==> config.mk <==
export PLATFORM = asap7
export DESIGN_NAME = seg_scan_ctrl
export DESIGN_NICKNAME = d
export VERILOG_FILES = /design/src/rtl/seg_pkg.sv /design/src/rtl/seg7_decode.sv /design/src/rtl/seg_scan_ctrl.sv
export SDC_FILE = /design/constraint.sdc
export NUM_CORES = 1
export LEC_CHECK = 0
export ABC_AREA = 1
export BUFFER_PORTS_ARGS = -buffer_cell BUFx4_ASAP7_75t_R
export CORE_MARGIN = 0.5
export CORE_UTILIZATION = 45
export CORNER = BC
export CTS_CLUSTER_DIAMETER = 30
export DETAILED_ROUTE_END_ITERATION = 10
export GPL_ROUTABILITY_DRIVEN = 0
export PLACE_DENSITY = 0.68
export SLEW_MARGIN = 20
export SYNTH_ARGS = -nofsm -noshare
export SYNTH_HDL_FRONTEND = slang
export SYNTH_SLANG_ARGS = --single-unit
==> constraint.sdc <==
# times in ps, capacitances in fF
create_clock -name clk -period 470 [get_ports clk]
set_clock_uncertainty 20 [all_clocks]
set_input_delay 23.5 -clock clk [delete_from_list [all_inputs] [get_ports clk]]
set_output_delay 23.5 -clock clk [all_outputs]
set_load 2 [all_outputs]
==> src/rtl/seg_pkg.sv <==
// seg_pkg: shared seven-segment glyphs and scan FSM state encoding
package seg_pkg;

   // Active-low glyphs, bit order {g,f,e,d,c,b,a}
   localparam logic [6:0] SEG_0     = 7'h40;
   localparam logic [6:0] SEG_1     = 7'h79;
   localparam logic [6:0] SEG_2     = 7'h24;
   localparam logic [6:0] SEG_3     = 7'h30;
   localparam logic [6:0] SEG_4     = 7'h19;
   localparam logic [6:0] SEG_5     = 7'h12;
   localparam logic [6:0] SEG_6     = 7'h02;
   localparam logic [6:0] SEG_7     = 7'h78;
   localparam logic [6:0] SEG_8     = 7'h00;
   localparam logic [6:0] SEG_9     = 7'h10;
   localparam logic [6:0] SEG_DASH  = 7'h3F;
   localparam logic [6:0] SEG_BLANK = 7'h7F;

   typedef enum logic [1:0] {
      ST_LOAD = 2'd0,
      ST_ON   = 2'd1,
      ST_DEAD = 2'd2
   } scan_state_t;

endpackage

==> src/rtl/seg7_decode.sv <==
// seg7_decode: 4-bit value plus blank/dp flags to an active-low {dp,g..a} code
module seg7_decode
   import seg_pkg::*;
(
   input  logic [3:0] val,
   input  logic       blank,
   input  logic       dp,
   output logic [7:0] seg_n
);

   logic [6:0] glyph;

   // glyph lookup; non-decimal values render as a dash
   always_comb begin
      case (val)
         4'd0:    glyph = SEG_0;
         4'd1:    glyph = SEG_1;
         4'd2:    glyph = SEG_2;
         4'd3:    glyph = SEG_3;
         4'd4:    glyph = SEG_4;
         4'd5:    glyph = SEG_5;
         4'd6:    glyph = SEG_6;
         4'd7:    glyph = SEG_7;
         4'd8:    glyph = SEG_8;
         4'd9:    glyph = SEG_9;
         default: glyph = SEG_DASH;
      endcase
   end

   // a blanked digit keeps its decimal point
   assign seg_n = {~dp, blank ? SEG_BLANK : glyph};

endmodule

==> src/rtl/seg_scan_ctrl.sv <==
// seg_scan_ctrl: 4-digit multiplexed seven-segment scanner with frame-coherent capture
module seg_scan_ctrl
   import seg_pkg::*;
#(
   parameter int SCAN_DIV = 10,
   parameter int DEAD_CYC = 2
) (
   input  logic       clk,
   input  logic       reset_n,
   input  logic [3:0] dig0,
   input  logic [3:0] dig1,
   input  logic [3:0] dig2,
   input  logic [3:0] dig3,
   input  logic [3:0] dp_en,
   input  logic       lz_en,
   input  logic       disp_en,
   output logic [7:0] seg_n,
   output logic [3:0] sel_n,
   output logic       frame_tick
);

   localparam int MAXC = (SCAN_DIV > DEAD_CYC) ? SCAN_DIV : DEAD_CYC;
   localparam int CW   = (MAXC > 1) ? $clog2(MAXC) : 1;
   localparam logic [CW-1:0] ON_LAST   = CW'(SCAN_DIV - 1);
   localparam logic [CW-1:0] DEAD_LAST = CW'(DEAD_CYC - 1);

   scan_state_t     state_q, state_d;
   logic [1:0]      idx_q, idx_d;
   logic [CW-1:0]   cnt_q, cnt_d;
   logic [3:0][3:0] sh_dig_q, sh_dig_d;
   logic [3:0]      sh_dp_q, sh_dp_d;
   logic            sh_lz_q, sh_lz_d;
   logic [7:0]      seg_n_q, seg_n_d;
   logic [3:0]      sel_n_q, sel_n_d;
   logic            ft_q, ft_d;
   logic [3:0]      blank_v;
   logic [7:0]      dec_seg_n;
   logic            lit;

   // leading-zero blanking ripples down from the most significant digit
   assign blank_v[3] = sh_lz_q && (sh_dig_q[3] == 4'd0);
   assign blank_v[2] = blank_v[3] && (sh_dig_q[2] == 4'd0);
   assign blank_v[1] = blank_v[2] && (sh_dig_q[1] == 4'd0);
   assign blank_v[0] = 1'b0;

   seg7_decode u_dec (
      .val   (sh_dig_q[idx_q]),
      .blank (blank_v[idx_q]),
      .dp    (sh_dp_q[idx_q]),
      .seg_n (dec_seg_n)
   );

   // scan schedule: LOAD once per frame, then ON/DEAD for each digit
   always_comb begin
      state_d  = state_q;
      idx_d    = idx_q;
      cnt_d    = cnt_q;
      sh_dig_d = sh_dig_q;
      sh_dp_d  = sh_dp_q;
      sh_lz_d  = sh_lz_q;
      case (state_q)
         ST_LOAD: begin
            sh_dig_d = {dig3, dig2, dig1, dig0};
            sh_dp_d  = dp_en;
            sh_lz_d  = lz_en;
            idx_d    = 2'd0;
            cnt_d    = '0;
            state_d  = ST_ON;
         end
         ST_ON: begin
            cnt_d   = (cnt_q == ON_LAST) ? '0 : cnt_q + 1'b1;
            state_d = (cnt_q == ON_LAST) ? ST_DEAD : ST_ON;
         end
         ST_DEAD: begin
            cnt_d = (cnt_q == DEAD_LAST) ? '0 : cnt_q + 1'b1;
            if (cnt_q == DEAD_LAST) begin
               state_d = (idx_q == 2'd3) ? ST_LOAD : ST_ON;
               idx_d   = (idx_q == 2'd3) ? idx_q : idx_q + 2'd1;
            end
         end
         default: state_d = ST_LOAD;
      endcase
   end

   // outputs trail the state by one register stage; disp_en gates them live
   always_comb begin
      lit     = disp_en && (state_q == ST_ON);
      sel_n_d = lit ? ~(4'b0001 << idx_q) : 4'hF;
      seg_n_d = lit ? dec_seg_n : 8'hFF;
      ft_d    = (state_q == ST_LOAD);
   end

   // state, shadow and output registers
   always_ff @(posedge clk or negedge reset_n) begin
      if (!reset_n) begin
         state_q  <= ST_LOAD;
         idx_q    <= 2'd0;
         cnt_q    <= '0;
         sh_dig_q <= '0;
         sh_dp_q  <= '0;
         sh_lz_q  <= 1'b0;
         seg_n_q  <= 8'hFF;
         sel_n_q  <= 4'hF;
         ft_q     <= 1'b0;
      end else begin
         state_q  <= state_d;
         idx_q    <= idx_d;
         cnt_q    <= cnt_d;
         sh_dig_q <= sh_dig_d;
         sh_dp_q  <= sh_dp_d;
         sh_lz_q  <= sh_lz_d;
         seg_n_q  <= seg_n_d;
         sel_n_q  <= sel_n_d;
         ft_q     <= ft_d;
      end
   end

   assign seg_n      = seg_n_q;
   assign sel_n      = sel_n_q;
   assign frame_tick = ft_q;

endmodule
==> asap7_excerpts/config.mk <==
# Excerpt of asap7/config.mk
# A value set with ?= is a default, which the design's own settings replace.
export DONT_USE_CELLS          = *x1p*_ASAP7* *xp*_ASAP7*
export DONT_USE_CELLS          += SDF* ICG*
export IO_PLACER_H             ?= M4
export IO_PLACER_V             ?= M5
export PLACE_DENSITY ?= 0.60
export MIN_ROUTING_LAYER       ?= M2
export MIN_CLK_ROUTING_LAYER   ?= M4
export MAX_ROUTING_LAYER       ?= M7
==> asap7_excerpts/tech.lef <==
# Excerpt of asap7/lef/asap7_tech_1x_201209.lef
LAYER M1
  TYPE ROUTING ;
  DIRECTION VERTICAL ;
  PITCH 0.036 ;
  WIDTH 0.018 ;
END M1
LAYER M2
  TYPE ROUTING ;
  DIRECTION HORIZONTAL ;
  WIDTH 0.018 ;
  PITCH 0.045 0.036 ;
END M2
LAYER M3
  TYPE ROUTING ;
  DIRECTION VERTICAL ;
  PITCH 0.036 ;
  WIDTH 0.018 ;
END M3
LAYER M4
  TYPE ROUTING ;
  DIRECTION HORIZONTAL ;
  PITCH 0.048 ;
  WIDTH 0.024 ;
END M4
LAYER M5
  TYPE ROUTING ;
  DIRECTION VERTICAL ;
  PITCH 0.048 ;
  WIDTH 0.024 ;
END M5
LAYER M6
  TYPE ROUTING ;
  DIRECTION HORIZONTAL ;
  PITCH 0.064 ;
  WIDTH 0.032 ;
END M6
LAYER M7
  TYPE ROUTING ;
  DIRECTION VERTICAL ;
  PITCH 0.064 ;
  WIDTH 0.032 ;
  TYPE ROUTING ;
  DIRECTION VERTICAL ;
END M7
# Excerpt of asap7/lef/asap7sc7p5t_28_R_1x_220121a.lef
SITE asap7sc7p5t
  CLASS CORE ;
  SIZE 0.054 BY 0.270 ;
END asap7sc7p5t
==> asap7_excerpts/setRC.tcl <==
# Excerpt of asap7/setRC.tcl
# kohm/um and fF/um, for estimates until the routed wires are extracted.
set_layer_rc -layer M2 -resistance 4.62311E-02 -capacitance 1.84542E-01
set_layer_rc -layer M3 -resistance 3.63251E-02 -capacitance 1.53955E-01
set_layer_rc -layer M4 -resistance 2.03083E-02 -capacitance 1.89434E-01
set_layer_rc -layer M5 -resistance 1.93005E-02 -capacitance 1.71593E-01
set_layer_rc -layer M6 -resistance 1.18619E-02 -capacitance 1.76146E-01
set_layer_rc -layer M7 -resistance 1.25311E-02 -capacitance 1.47030E-01
set_wire_rc -signal -resistance 3.23151E-02 -capacitance 1.73323E-01
set_wire_rc -clock -resistance 5.13971E-02 -capacitance 1.44549E-01
==> asap7_excerpts/cells.lib <==
/* Excerpt of the cell library that the flow read, with its values unchanged. It holds, for a
   selection of cell families, the type with the most total area after synthesis. Some cells of the
   worst setup path after synthesis are included. Delay tables are given for some arcs of that path,
   cut to the rows and columns near its slews and loads. All files have the units and conditions of
   the first. Everything else is left out. */
/* asap7/lib/NLDM/asap7sc7p5t_AO_RVT_FF_nldm_211120.lib.gz */
library (asap7sc7p5t_AO_RVT_FF_nldm_211120) {
  delay_model : table_lookup;
  capacitive_load_unit (1,ff);
  leakage_power_unit : "1pW";
  time_unit : "1ps";
  voltage_unit : "1V";
  nom_temperature : 0;
  nom_voltage : 0.77;
  operating_conditions (PVT_0P77V_0C) {
    process : 1;
    temperature : 0;
    voltage : 0.77;
  }
  cell (AO21x1_ASAP7_75t_R) {
    area : 0.08748;
    leakage_power () {
      value : 82.0151;
    }
    pin (Y) {
      direction : output;
      function : "(A1 * A2) + (B)";
      max_capacitance : 46.08;
    }
    pin (A1) {
      direction : input;
      capacitance : 0.620008;
    }
    pin (A2) {
      direction : input;
      capacitance : 0.634173;
    }
    pin (B) {
      direction : input;
      capacitance : 0.634463;
    }
  }
}
/* asap7/lib/NLDM/asap7sc7p5t_INVBUF_RVT_FF_nldm_220122.lib.gz */
library (asap7sc7p5t_INVBUF_RVT_FF_nldm_211120) {
  lu_table_template (delay_template_7x7_x1) {
    variable_1 : input_net_transition;
    variable_2 : total_output_net_capacitance;
  }
  cell (INVx4_ASAP7_75t_R) {
    area : 0.08748;
    pin (Y) {
      direction : output;
      function : "!A";
      max_capacitance : 184.32;
      timing () {
        related_pin : "A";
        timing_sense : negative_unate;
        timing_type : combinational;
        cell_rise (delay_template_7x7_x1) {
          index_1 ("20, 40");
          index_2 ("2.88, 5.76");
          values ( \
            "8.36715, 11.3592", \
            "11.0882, 15.041" \
          );
        }
      }
    }
    pin (A) {
      direction : input;
      capacitance : 2.5933;
    }
  }
  cell (INVx6_ASAP7_75t_R) {
    area : 0.11664;
    pin (Y) {
      direction : output;
      function : "!A";
      max_capacitance : 368.64;
      timing () {
        related_pin : "A";
        timing_sense : negative_unate;
        timing_type : combinational;
        cell_rise (delay_template_7x7_x1) {
          index_1 ("40, 80");
          index_2 ("5.76, 11.52");
          values ( \
            "12.6889, 17.5425", \
            "16.9964, 23.512" \
          );
        }
      }
    }
    pin (A) {
      direction : input;
      capacitance : 3.86653;
    }
  }
}
/* asap7/lib/NLDM/asap7sc7p5t_OA_RVT_FF_nldm_211120.lib.gz */
library (asap7sc7p5t_OA_RVT_FF_nldm_211120) {
  lu_table_template (delay_template_7x7_x1) {
    variable_1 : input_net_transition;
    variable_2 : total_output_net_capacitance;
  }
  cell (OAI21x1_ASAP7_75t_R) {
    area : 0.11664;
    pin (Y) {
      direction : output;
      function : "(!A1 * !A2) + (!B)";
      max_capacitance : 46.08;
      timing () {
        related_pin : "A1";
        timing_sense : negative_unate;
        timing_type : combinational;
        cell_rise (delay_template_7x7_x1) {
          index_1 ("10, 20, 40");
          index_2 ("0.72, 1.44");
          values ( \
            "9.12952, 11.0154", \
            "11.6419, 13.9745", \
            "15.0582, 18.0923" \
          );
        }
      }
      timing () {
        related_pin : "A2";
        timing_sense : negative_unate;
        timing_type : combinational;
        cell_rise (delay_template_7x7_x1) {
          index_1 ("5, 10, 20, 40");
          index_2 ("1.44, 2.88, 5.76");
          values ( \
            "9.5004, 13.1941, 20.5259", \
            "10.7015, 14.4116, 21.754", \
            "12.7978, 16.8088, 24.1873", \
            "15.9262, 20.5735, 28.794" \
          );
        }
      }
    }
    pin (A1) {
      direction : input;
      capacitance : 1.23921;
    }
    pin (A2) {
      direction : input;
      capacitance : 1.07892;
    }
    pin (B) {
      direction : input;
      capacitance : 1.37889;
    }
  }
}
/* asap7/lib/NLDM/asap7sc7p5t_SIMPLE_RVT_FF_nldm_211120.lib.gz */
library (asap7sc7p5t_SIMPLE_RVT_FF_nldm_250407) {
  lu_table_template (delay_template_7x7) {
    variable_1 : input_net_transition;
    variable_2 : total_output_net_capacitance;
  }
  cell (NAND2x2_ASAP7_75t_R) {
    area : 0.1458;
    pin (Y) {
      direction : output;
      function : "(!A) + (!B)";
      max_capacitance : 92.16;
      timing () {
        related_pin : "B";
        timing_sense : negative_unate;
        timing_type : combinational;
        cell_fall (delay_template_7x7) {
          index_1 ("20, 40");
          index_2 ("5.76, 11.52");
          values ( \
            "13.9841, 20.1783", \
            "17.5801, 25.558" \
          );
        }
      }
    }
    pin (A) {
      direction : input;
      capacitance : 2.09909;
    }
    pin (B) {
      direction : input;
      capacitance : 2.22176;
    }
  }
  cell (NOR2x1_ASAP7_75t_R) {
    area : 0.08748;
    cell_leakage_power : 45.8729;
    leakage_power () {
      value : 45.8729;
    }
    pin (Y) {
      direction : output;
      function : "(!A * !B)";
      max_capacitance : 46.08;
      timing () {
        related_pin : "B";
        timing_sense : negative_unate;
        timing_type : combinational;
        cell_fall (delay_template_7x7) {
          index_1 ("20, 40, 80");
          index_2 ("0.72, 1.44");
          values ( \
            "8.81029, 11.4265", \
            "11.1162, 14.5169", \
            "14.1667, 18.6409" \
          );
        }
      }
    }
    pin (A) {
      direction : input;
      capacitance : 1.08944;
    }
    pin (B) {
      direction : input;
      capacitance : 1.10419;
    }
  }
}
/* asap7/lib/NLDM/asap7sc7p5t_SEQ_RVT_FF_nldm_220123.lib */
library (asap7sc7p5t_SEQ_RVT_FF_nldm_220123) {
  lu_table_template (delay_template_7x7) {
    variable_1 : input_net_transition;
    variable_2 : total_output_net_capacitance;
  }
  cell (DFFASRHQNx1_ASAP7_75t_R) {
    area : 0.37908;
    leakage_power () {
      value : 190.671;
    }
    pin (QN) {
      direction : output;
      function : "IQN";
      max_capacitance : 46.08;
      timing () {
        related_pin : "CLK";
        timing_sense : non_unate;
        timing_type : rising_edge;
        cell_fall (delay_template_7x7) {
          index_1 ("5, 10, 20");
          index_2 ("5.76, 11.52");
          values ( \
            "56.3899, 71.9257", \
            "57.9249, 73.4601", \
            "60.73, 76.2625" \
          );
        }
      }
    }
    pin (CLK) {
      direction : input;
      capacitance : 0.503152;
    }
    pin (D) {
      direction : input;
      capacitance : 0.623429;
    }
    pin (RESETN) {
      direction : input;
      capacitance : 0.802909;
    }
    pin (SETN) {
      direction : input;
      capacitance : 1.16446;
    }
    ff (IQN,IQNN) {
      clear : "!SETN";
      clocked_on : "CLK";
      next_state : "!D";
      preset : "!RESETN";
    }
  }
}
-- After elaboration in Yosys (flattened, before gate mapping)
Memory sizes are Yosys's and may differ from the RTL's.
Cells that the tools add are included.
- $add $sub $neg: 2
- $lt $le $gt $ge: 1
- eq/ne operators: 7
- shift-type cells: 1
- mux-type cells: 19
- bitwise operators: 2
- reductions and logical operators: 11
- operators with widths (operator ; count):
    $mux W4 ; 4
    $logic_not A4 Y1 ; 3
    $pmux W4 S3 ; 1
    $bmux W4 S2 ; 1
    $mux W2 ; 4
    $mux W8 ; 1
    $mux W7 ; 1
    $pmux W2 S3 ; 1
    $add A4 B1 Y4 const B ; 1
    $bmux W1 S2 ; 2
    $eq A2 B2 Y1 const B ; 2
    $eq A4 B1 Y1 const B ; 1
    $eq A4 B4 Y1 const B ; 1
    $logic_and A1 B1 Y1 ; 4
    $ne A2 B2 Y1 const B ; 2
    $not A4 Y4 ; 1
    $pmux W2 S2 ; 1
    $shl A1 B2 Y4 const A ; 1
    $lt A2 B3 Y1 const B ; 1
    $mux W1 ; 3
    $reduce_and A3 Y1 ; 1
    $reduce_bool A3 Y1 ; 1
    $add A2 B1 Y2 const B ; 1
    $eq A2 B1 Y1 const B ; 1
    other kinds (3) ; 3
- flip-flop bits (word level): 42
- bits in read-only memories: 112
- bits of input ports: 24
- output and inout port bits: 13
- word-level logic and storage cells: 56
- memories kept: 1
- memory list (memory ; depth ; bits a word ; rd ports ; clocked after Yosys merged registers in ; wr ports ; RTL line ; source):
    (name not given) ; 16 ; 7 ; 1 ; 0 ; 0 ; seg7_decode.sv:15 ; case (val)

-- Depth between registers and ports, before layout
- word-level depth: 8
- gate-level depth with buffers: 9
- mapped depth without buffers: 9

-- Hierarchy
From an unflattened synthesis, not the netlist that was laid out.
- cell total of the unflattened synthesis: 244
- area, all modules: 34.234 um^2
- modules (own cells, without submodules) (module ; times used ; cells each ; area each (um^2) ; sequential area each (um^2)):
    seg_scan_ctrl ; 1 ; 219 ; 31.945 ; 15.921
    seg7_decode ; 1 ; 25 ; 2.289 ; 0.000

-- Worst setup path after synthesis
OpenSTA, ideal clock, no wires.
- path kind: reg2reg
- start point: register idx_q[0]
- end point: register seg_n_q[0], in the netlist seg_n[0]
- library setup time: 15.0 ps
- arrival: 172.3 ps
- data required time: 435.0 ps
- path slack: 262.7 ps
- stages on the path, launching flop included: 10
- buffers on the path: 0
- period minus slack after synthesis: 207.3 ps
- path through: DFFASRHQNx1 INVx6 NOR2x1 OAI21x1 NAND2x2 INVx4 NAND2x1 INVx2 NOR2x1 OAI21x1
- longest elaborated chain between the ends: 5
- elaborated cells between the ends (all ways): 7
- those cells by class: mux: 6; memory: 1
- ends and longest elaborated chain (item ; RTL line ; source):
    from (decl) ; seg_scan_ctrl.sv:28 ; logic [1:0] idx_q, idx_d;
    from (signal assigned) ; seg_scan_ctrl.sv:107 ; idx_q <= idx_d;
    $bmux W4 S2 ; seg_scan_ctrl.sv:47 ; .val (sh_dig_q[idx_q]),
    $mux W4 (not written as such) ; seg_scan_ctrl.sv:47 ;
    $mem_v2 Z16 W7 ; -- ;
    $mux W7 (*) ; seg7_decode.sv:31 ; assign seg_n = {~dp, blank ? SEG_BLANK : glyph};
    $mux W8 (*) ; seg_scan_ctrl.sv:89 ; seg_n_d = lit ? dec_seg_n : 8'hFF;
    net seg_n_d[0] ; seg_scan_ctrl.sv:33 ; logic [7:0] seg_n_q, seg_n_d;
    to (signal assigned) ; seg_scan_ctrl.sv:112 ; seg_n_q <= seg_n_d;
    to (decl) ; seg_scan_ctrl.sv:33 ;
Mark *: on every way through the listed nets, which the timed path passes. The rest lies on a longest branch. The select of a mux whose other input is x is not followed.
A chain may end at the register's enable or synchronous reset.

-- Final worst setup path
- start point: register idx_q[0]
- end point: register seg_n_q[1], in the netlist seg_n[1]
The elaborated chain is that of the path after synthesis.

-- Use of the excerpt's cells after synthesis
- instances and area (library cell ; count ; total area (um^2)):
    DFFASRHQNx1 ; 42 ; 15.921
    NOR2x1 ; 29 ; 2.537
    AO21x1 ; 28 ; 2.449
    OAI21x1 ; 16 ; 1.866
    NAND2x2 ; 3 ; 0.437
    INVx6 ; 1 ; 0.117
    INVx4 ; 1 ; 0.087
    types not in the excerpt (20) ; 118 ; 10.133
    total ; 238 ; 33.549

-- Slew, load and delay along the worst setup path after synthesis
OpenSTA, ideal clock, no wires.
- path kind: reg2reg
- launch clock arrival: 0.0 ps
- arc by arc (library cell ; arc ; edges ; slew at the input (ps) ; output load (fF) ; arc delay (ps)):
    DFFASRHQNx1 ; CLK -> QN ; rise -> fall ; 0.0 ; 8.65 ; 62.7
    INVx6 ; A -> Y ; fall -> rise ; 53.7 ; 10.02 ; 18.2
    NOR2x1 ; B -> Y ; rise -> fall ; 22.4 ; 1.08 ; 10.4
    OAI21x1 ; A2 -> Y ; fall -> rise ; 13.3 ; 2.22 ; 13.5
    NAND2x2 ; B -> Y ; rise -> fall ; 20.8 ; 9.60 ; 18.3
    INVx4 ; A -> Y ; fall -> rise ; 26.7 ; 3.54 ; 10.0
    NAND2x1 ; B -> Y ; rise -> fall ; 12.0 ; 3.66 ; 13.2
    INVx2 ; A -> Y ; fall -> rise ; 20.9 ; 1.05 ; 7.6
    NOR2x1 ; A -> Y ; rise -> fall ; 8.8 ; 1.22 ; 9.4
    OAI21x1 ; A1 -> Y ; fall -> rise ; 10.9 ; 0.62 ; 9.1
- arrival: 172.3 ps
- data required time: 435.0 ps
- path slack: 262.7 ps

==> impl_metrics.env <==
export IMPL_vias=2336
export IMPL_finalInstanceArea_um2=44.6
export IMPL_post_route_min_period_ps=256
export IMPL_relSlewSlack=0.601
export IMPL_ff2ff_setup_slack_ps=214
export IMPL_hold_class="input pin to register"
export IMPL_drc_errors=0
export IMPL_critPathArrivalTime_ps=263
export IMPL_utilization=0.621
export IMPL_initial_core_util=0.467
export IMPL_p_int_mw=0.168
export IMPL_synth_seq_area_share=0.475
export IMPL_grt_overflow=0
export IMPL_p_clk_frac=0.363
export IMPL_placeableCoreArea_um2=71.9
export IMPL_critPathTopFamily="flip-flops"
export IMPL_power_switching_mw=0.0664
export IMPL_hp_start="dig1[0]"
export IMPL_grt_pass1_vias=2304
export IMPL_synth_top_area_frac=0.475
export IMPL_worst_pin_slew_ps=128
export IMPL_cts_sinks=42
export IMPL_ys_seq_elements=42
export IMPL_layout_common_cells="BUFx2, DFFASRHQNx1, TIEHIx1"
export IMPL_dieArea_um2=92.8
export IMPL_comb_power_share=0.166
export IMPL_htreeDepth=2
export IMPL_p_leak_nw=24.1
export IMPL_max_clock_freq_mhz=3910
export IMPL_syn_area_per_cell_um2=0.141
export IMPL_setup_viol=0
export IMPL_diodes=0
export IMPL_final_cells=429
export IMPL_io_buffer_count=36
export IMPL_total_power_mw=0.234
export IMPL_finalMaxSlewViolations=0
export IMPL_synth_compound_area_frac=0.181
export IMPL_hold_path_depth=4
export IMPL_layout_setup_ws_ps=214
export IMPL_max_vdd_ir_drop_mv=1.88
export IMPL_path_clk_slew_ps=28
export IMPL_status="finished clean"
export IMPL_holdWs_ps=2.19
export IMPL_cts_buffers=5
export IMPL_start_kind="register"
export IMPL_grt_pass1_wl_um=978
export IMPL_crit_path_cell_trace="INVx6 > NOR2x1 > OAI21x1 > NAND2x2 > INVx4 > NAND2x1 > NOR2x1 > OAI21x1"
export IMPL_fp_dieW_um=9.63
export IMPL_drtIter0Drc=35
export IMPL_die_y_um=9.63
export IMPL_tns_ps=0
export IMPL_synth_xor_area_frac=0.0143
export IMPL_critPathKind="register to register"
export IMPL_swShare=0.284
export IMPL_slowest_delay_ps=99
export IMPL_io_pins=37
export IMPL_power_density_mw_per_mm2=5240
export IMPL_drt_first_pass_iters=3
export IMPL_fin_nets=390
export IMPL_cts_root_buf="BUFx2"
export IMPL_ant_nets=0
export IMPL_cts_setup_buffers=0
export IMPL_reg2reg_to="seg_n[1]$_DFF_PN1_"
export IMPL_yosysWarnings=1
export IMPL_synth_largest_area_cell="DFFASRHQNx1"
export IMPL_viasPerCell=5.45
export IMPL_cp_required_ps=477
export IMPL_synth_cell_type_count=27
export IMPL_ys_top_cells_by_area="DFFASRHQNx1, NOR2x1, AO21x1"
export IMPL_layout_drive_gt1_share=0.351
export IMPL_critPathMaxFanout=13
export IMPL_avgRoutedWirePerCell_um=1.30
export IMPL_num_rows=31
export IMPL_cts_buffer_depth=2
export IMPL_r2r_start="idx_q[0]$_DFFE_PN0P_"
export IMPL_maxCapViolCount=0
export IMPL_placed_cell_area_um2=40.1
export IMPL_dp_cells=370
export IMPL_worstSkewPairLatency_ps=40
export IMPL_synth_comb_area_leader="simple AND/OR/NAND/NOR gates"
export IMPL_setup_worst_path_end_class="register"
export IMPL_wl_um=558
export IMPL_critPathBufInv=2
export IMPL_slowest_stage="DFFASRHQNx1"
export IMPL_final_period_utilization=0.544
export IMPL_layout_cells_most_common="BUFx2"
export IMPL_syn2layout_area_growth_pct=33.0
export IMPL_syn_area_um2=33.5
export IMPL_cts_tree="done"
export IMPL_grt_start_max_net_pins=34
export IMPL_rr_worst_depth=8
export IMPL_timing_hold_violations_final=0
export IMPL_synth_cells=238
export IMPL_whs_endpoint="sh_dig_q[4]$_DFFE_PN0P_"
export IMPL_pre_cts_slack_ps=218
export IMPL_synth_fa_ha_area_frac=0
export IMPL_yosys_area_share_simple=0.243
export IMPL_post_dp_hpwl_um=383
export IMPL_grt_use_total=0.0846
export IMPL_p_seq_frac=0.470
export IMPL_rsz0062_at_grt="false"
==> per-layer routing <==
metal | GRT usage | up-vias | wire (um)
M7 | 0 | - | 0
M6 | 0 | 0 | 0
M5 | 0.0250 | 0 | 20
M4 | 0.0191 | 24 | 31
M3 | 0.175 | 85 | 289
M2 | 0.194 | 1271 | 217
M1 | - | 956 | -
==> worst max-delay path by stage <==
stage,startpoint,end,slack (ps),depth (start not counted)
detailed placement,idx_q[0]$_DFFE_PN0P_,seg_n[1]$_DFF_PN1_,218,8
global placement,idx_q[0]$_DFFE_PN0P_,seg_n[0]$_DFF_PN1_,222,9
CTS,idx_q[0]$_DFFE_PN0P_,seg_n[1]$_DFF_PN1_,213,8
finish,idx_q[0]$_DFFE_PN0P_,seg_n[1]$_DFF_PN1_,214,8
global route,idx_q[0]$_DFFE_PN0P_,seg_n[1]$_DFF_PN1_,203,8
floorplan,idx_q[0]$_DFFE_PN0P_,seg_n[0]$_DFF_PN1_,263,9
==> cells in the mapped netlist (all sizes together) <==
cell,n
DFFASRHQN,42
INV,41
NOR2,36
AO21,29
NAND2,26
OAI21,16
AND3,12
AND2,9
AOI21,7
BUF,7
AO22,4
OA21,3
XOR2,3
NAND3,1
OR4,1
TIEHI,1
==> layout make-up <==
type | count | area, um^2
Timing Repair Buffer | 87 | 7.39
Multi-Input combinational cell | 147 | 14.7
Clock inverter | 1 | 0.0875
Tie cell | 42 | 1.84
Tap cell | 62 | 1.81
Fill cell | 410 | 27.2
Clock buffer | 7 | 0.773
Sequential cell | 42 | 15.9
Inverter | 41 | 2.10
==> state kept, by name (all words and copies together), names as in the netlist <==
register,count
sh_lz_q,1
cnt_q,4
state_q,2
idx_q,2
sel_n,4
sh_dig_q,16
sh_dp_q,4
seg_n,8
frame_tick,1
==> what timing repair did <==
item / in CTS / in global routing
hold endpoints to repair: 63 / 5
gates resized for setup: 0 / 0
hold buffers: 46 / 5
==> worst register-to-register path: stages, from the launching register on <==
cell and delay [ps]:
DFFASRHQNx1 99, INVx6 22, NOR2x1 13, OAI21x1 11, NAND2x2 26, INVx4 10, NAND2x1 18, NOR2x1 13
OAI21x1 10
==> logic make-up after synthesis <==
kind of cell | after synthesis
compound gates | 59
xor+xnor | 3
buf+inv | 48
flops | 42
other cells | 1
simple gates | 85
==> power groups by stage <==
stage          combinational (mW)  sequential [mW]  clock (mW)
4_1_cts                    0.0380            0.110      0.0867
3_5_place_dp               0.0297            0.113           0
3_3_place_gp               0.0295            0.113           0
6_report                   0.0389            0.110      0.0851
2_1_floorplan              0.0189            0.113           0
5_1_grt                    0.0411            0.110      0.0904
No activity file was read; power rests on OpenSTA's default activity.
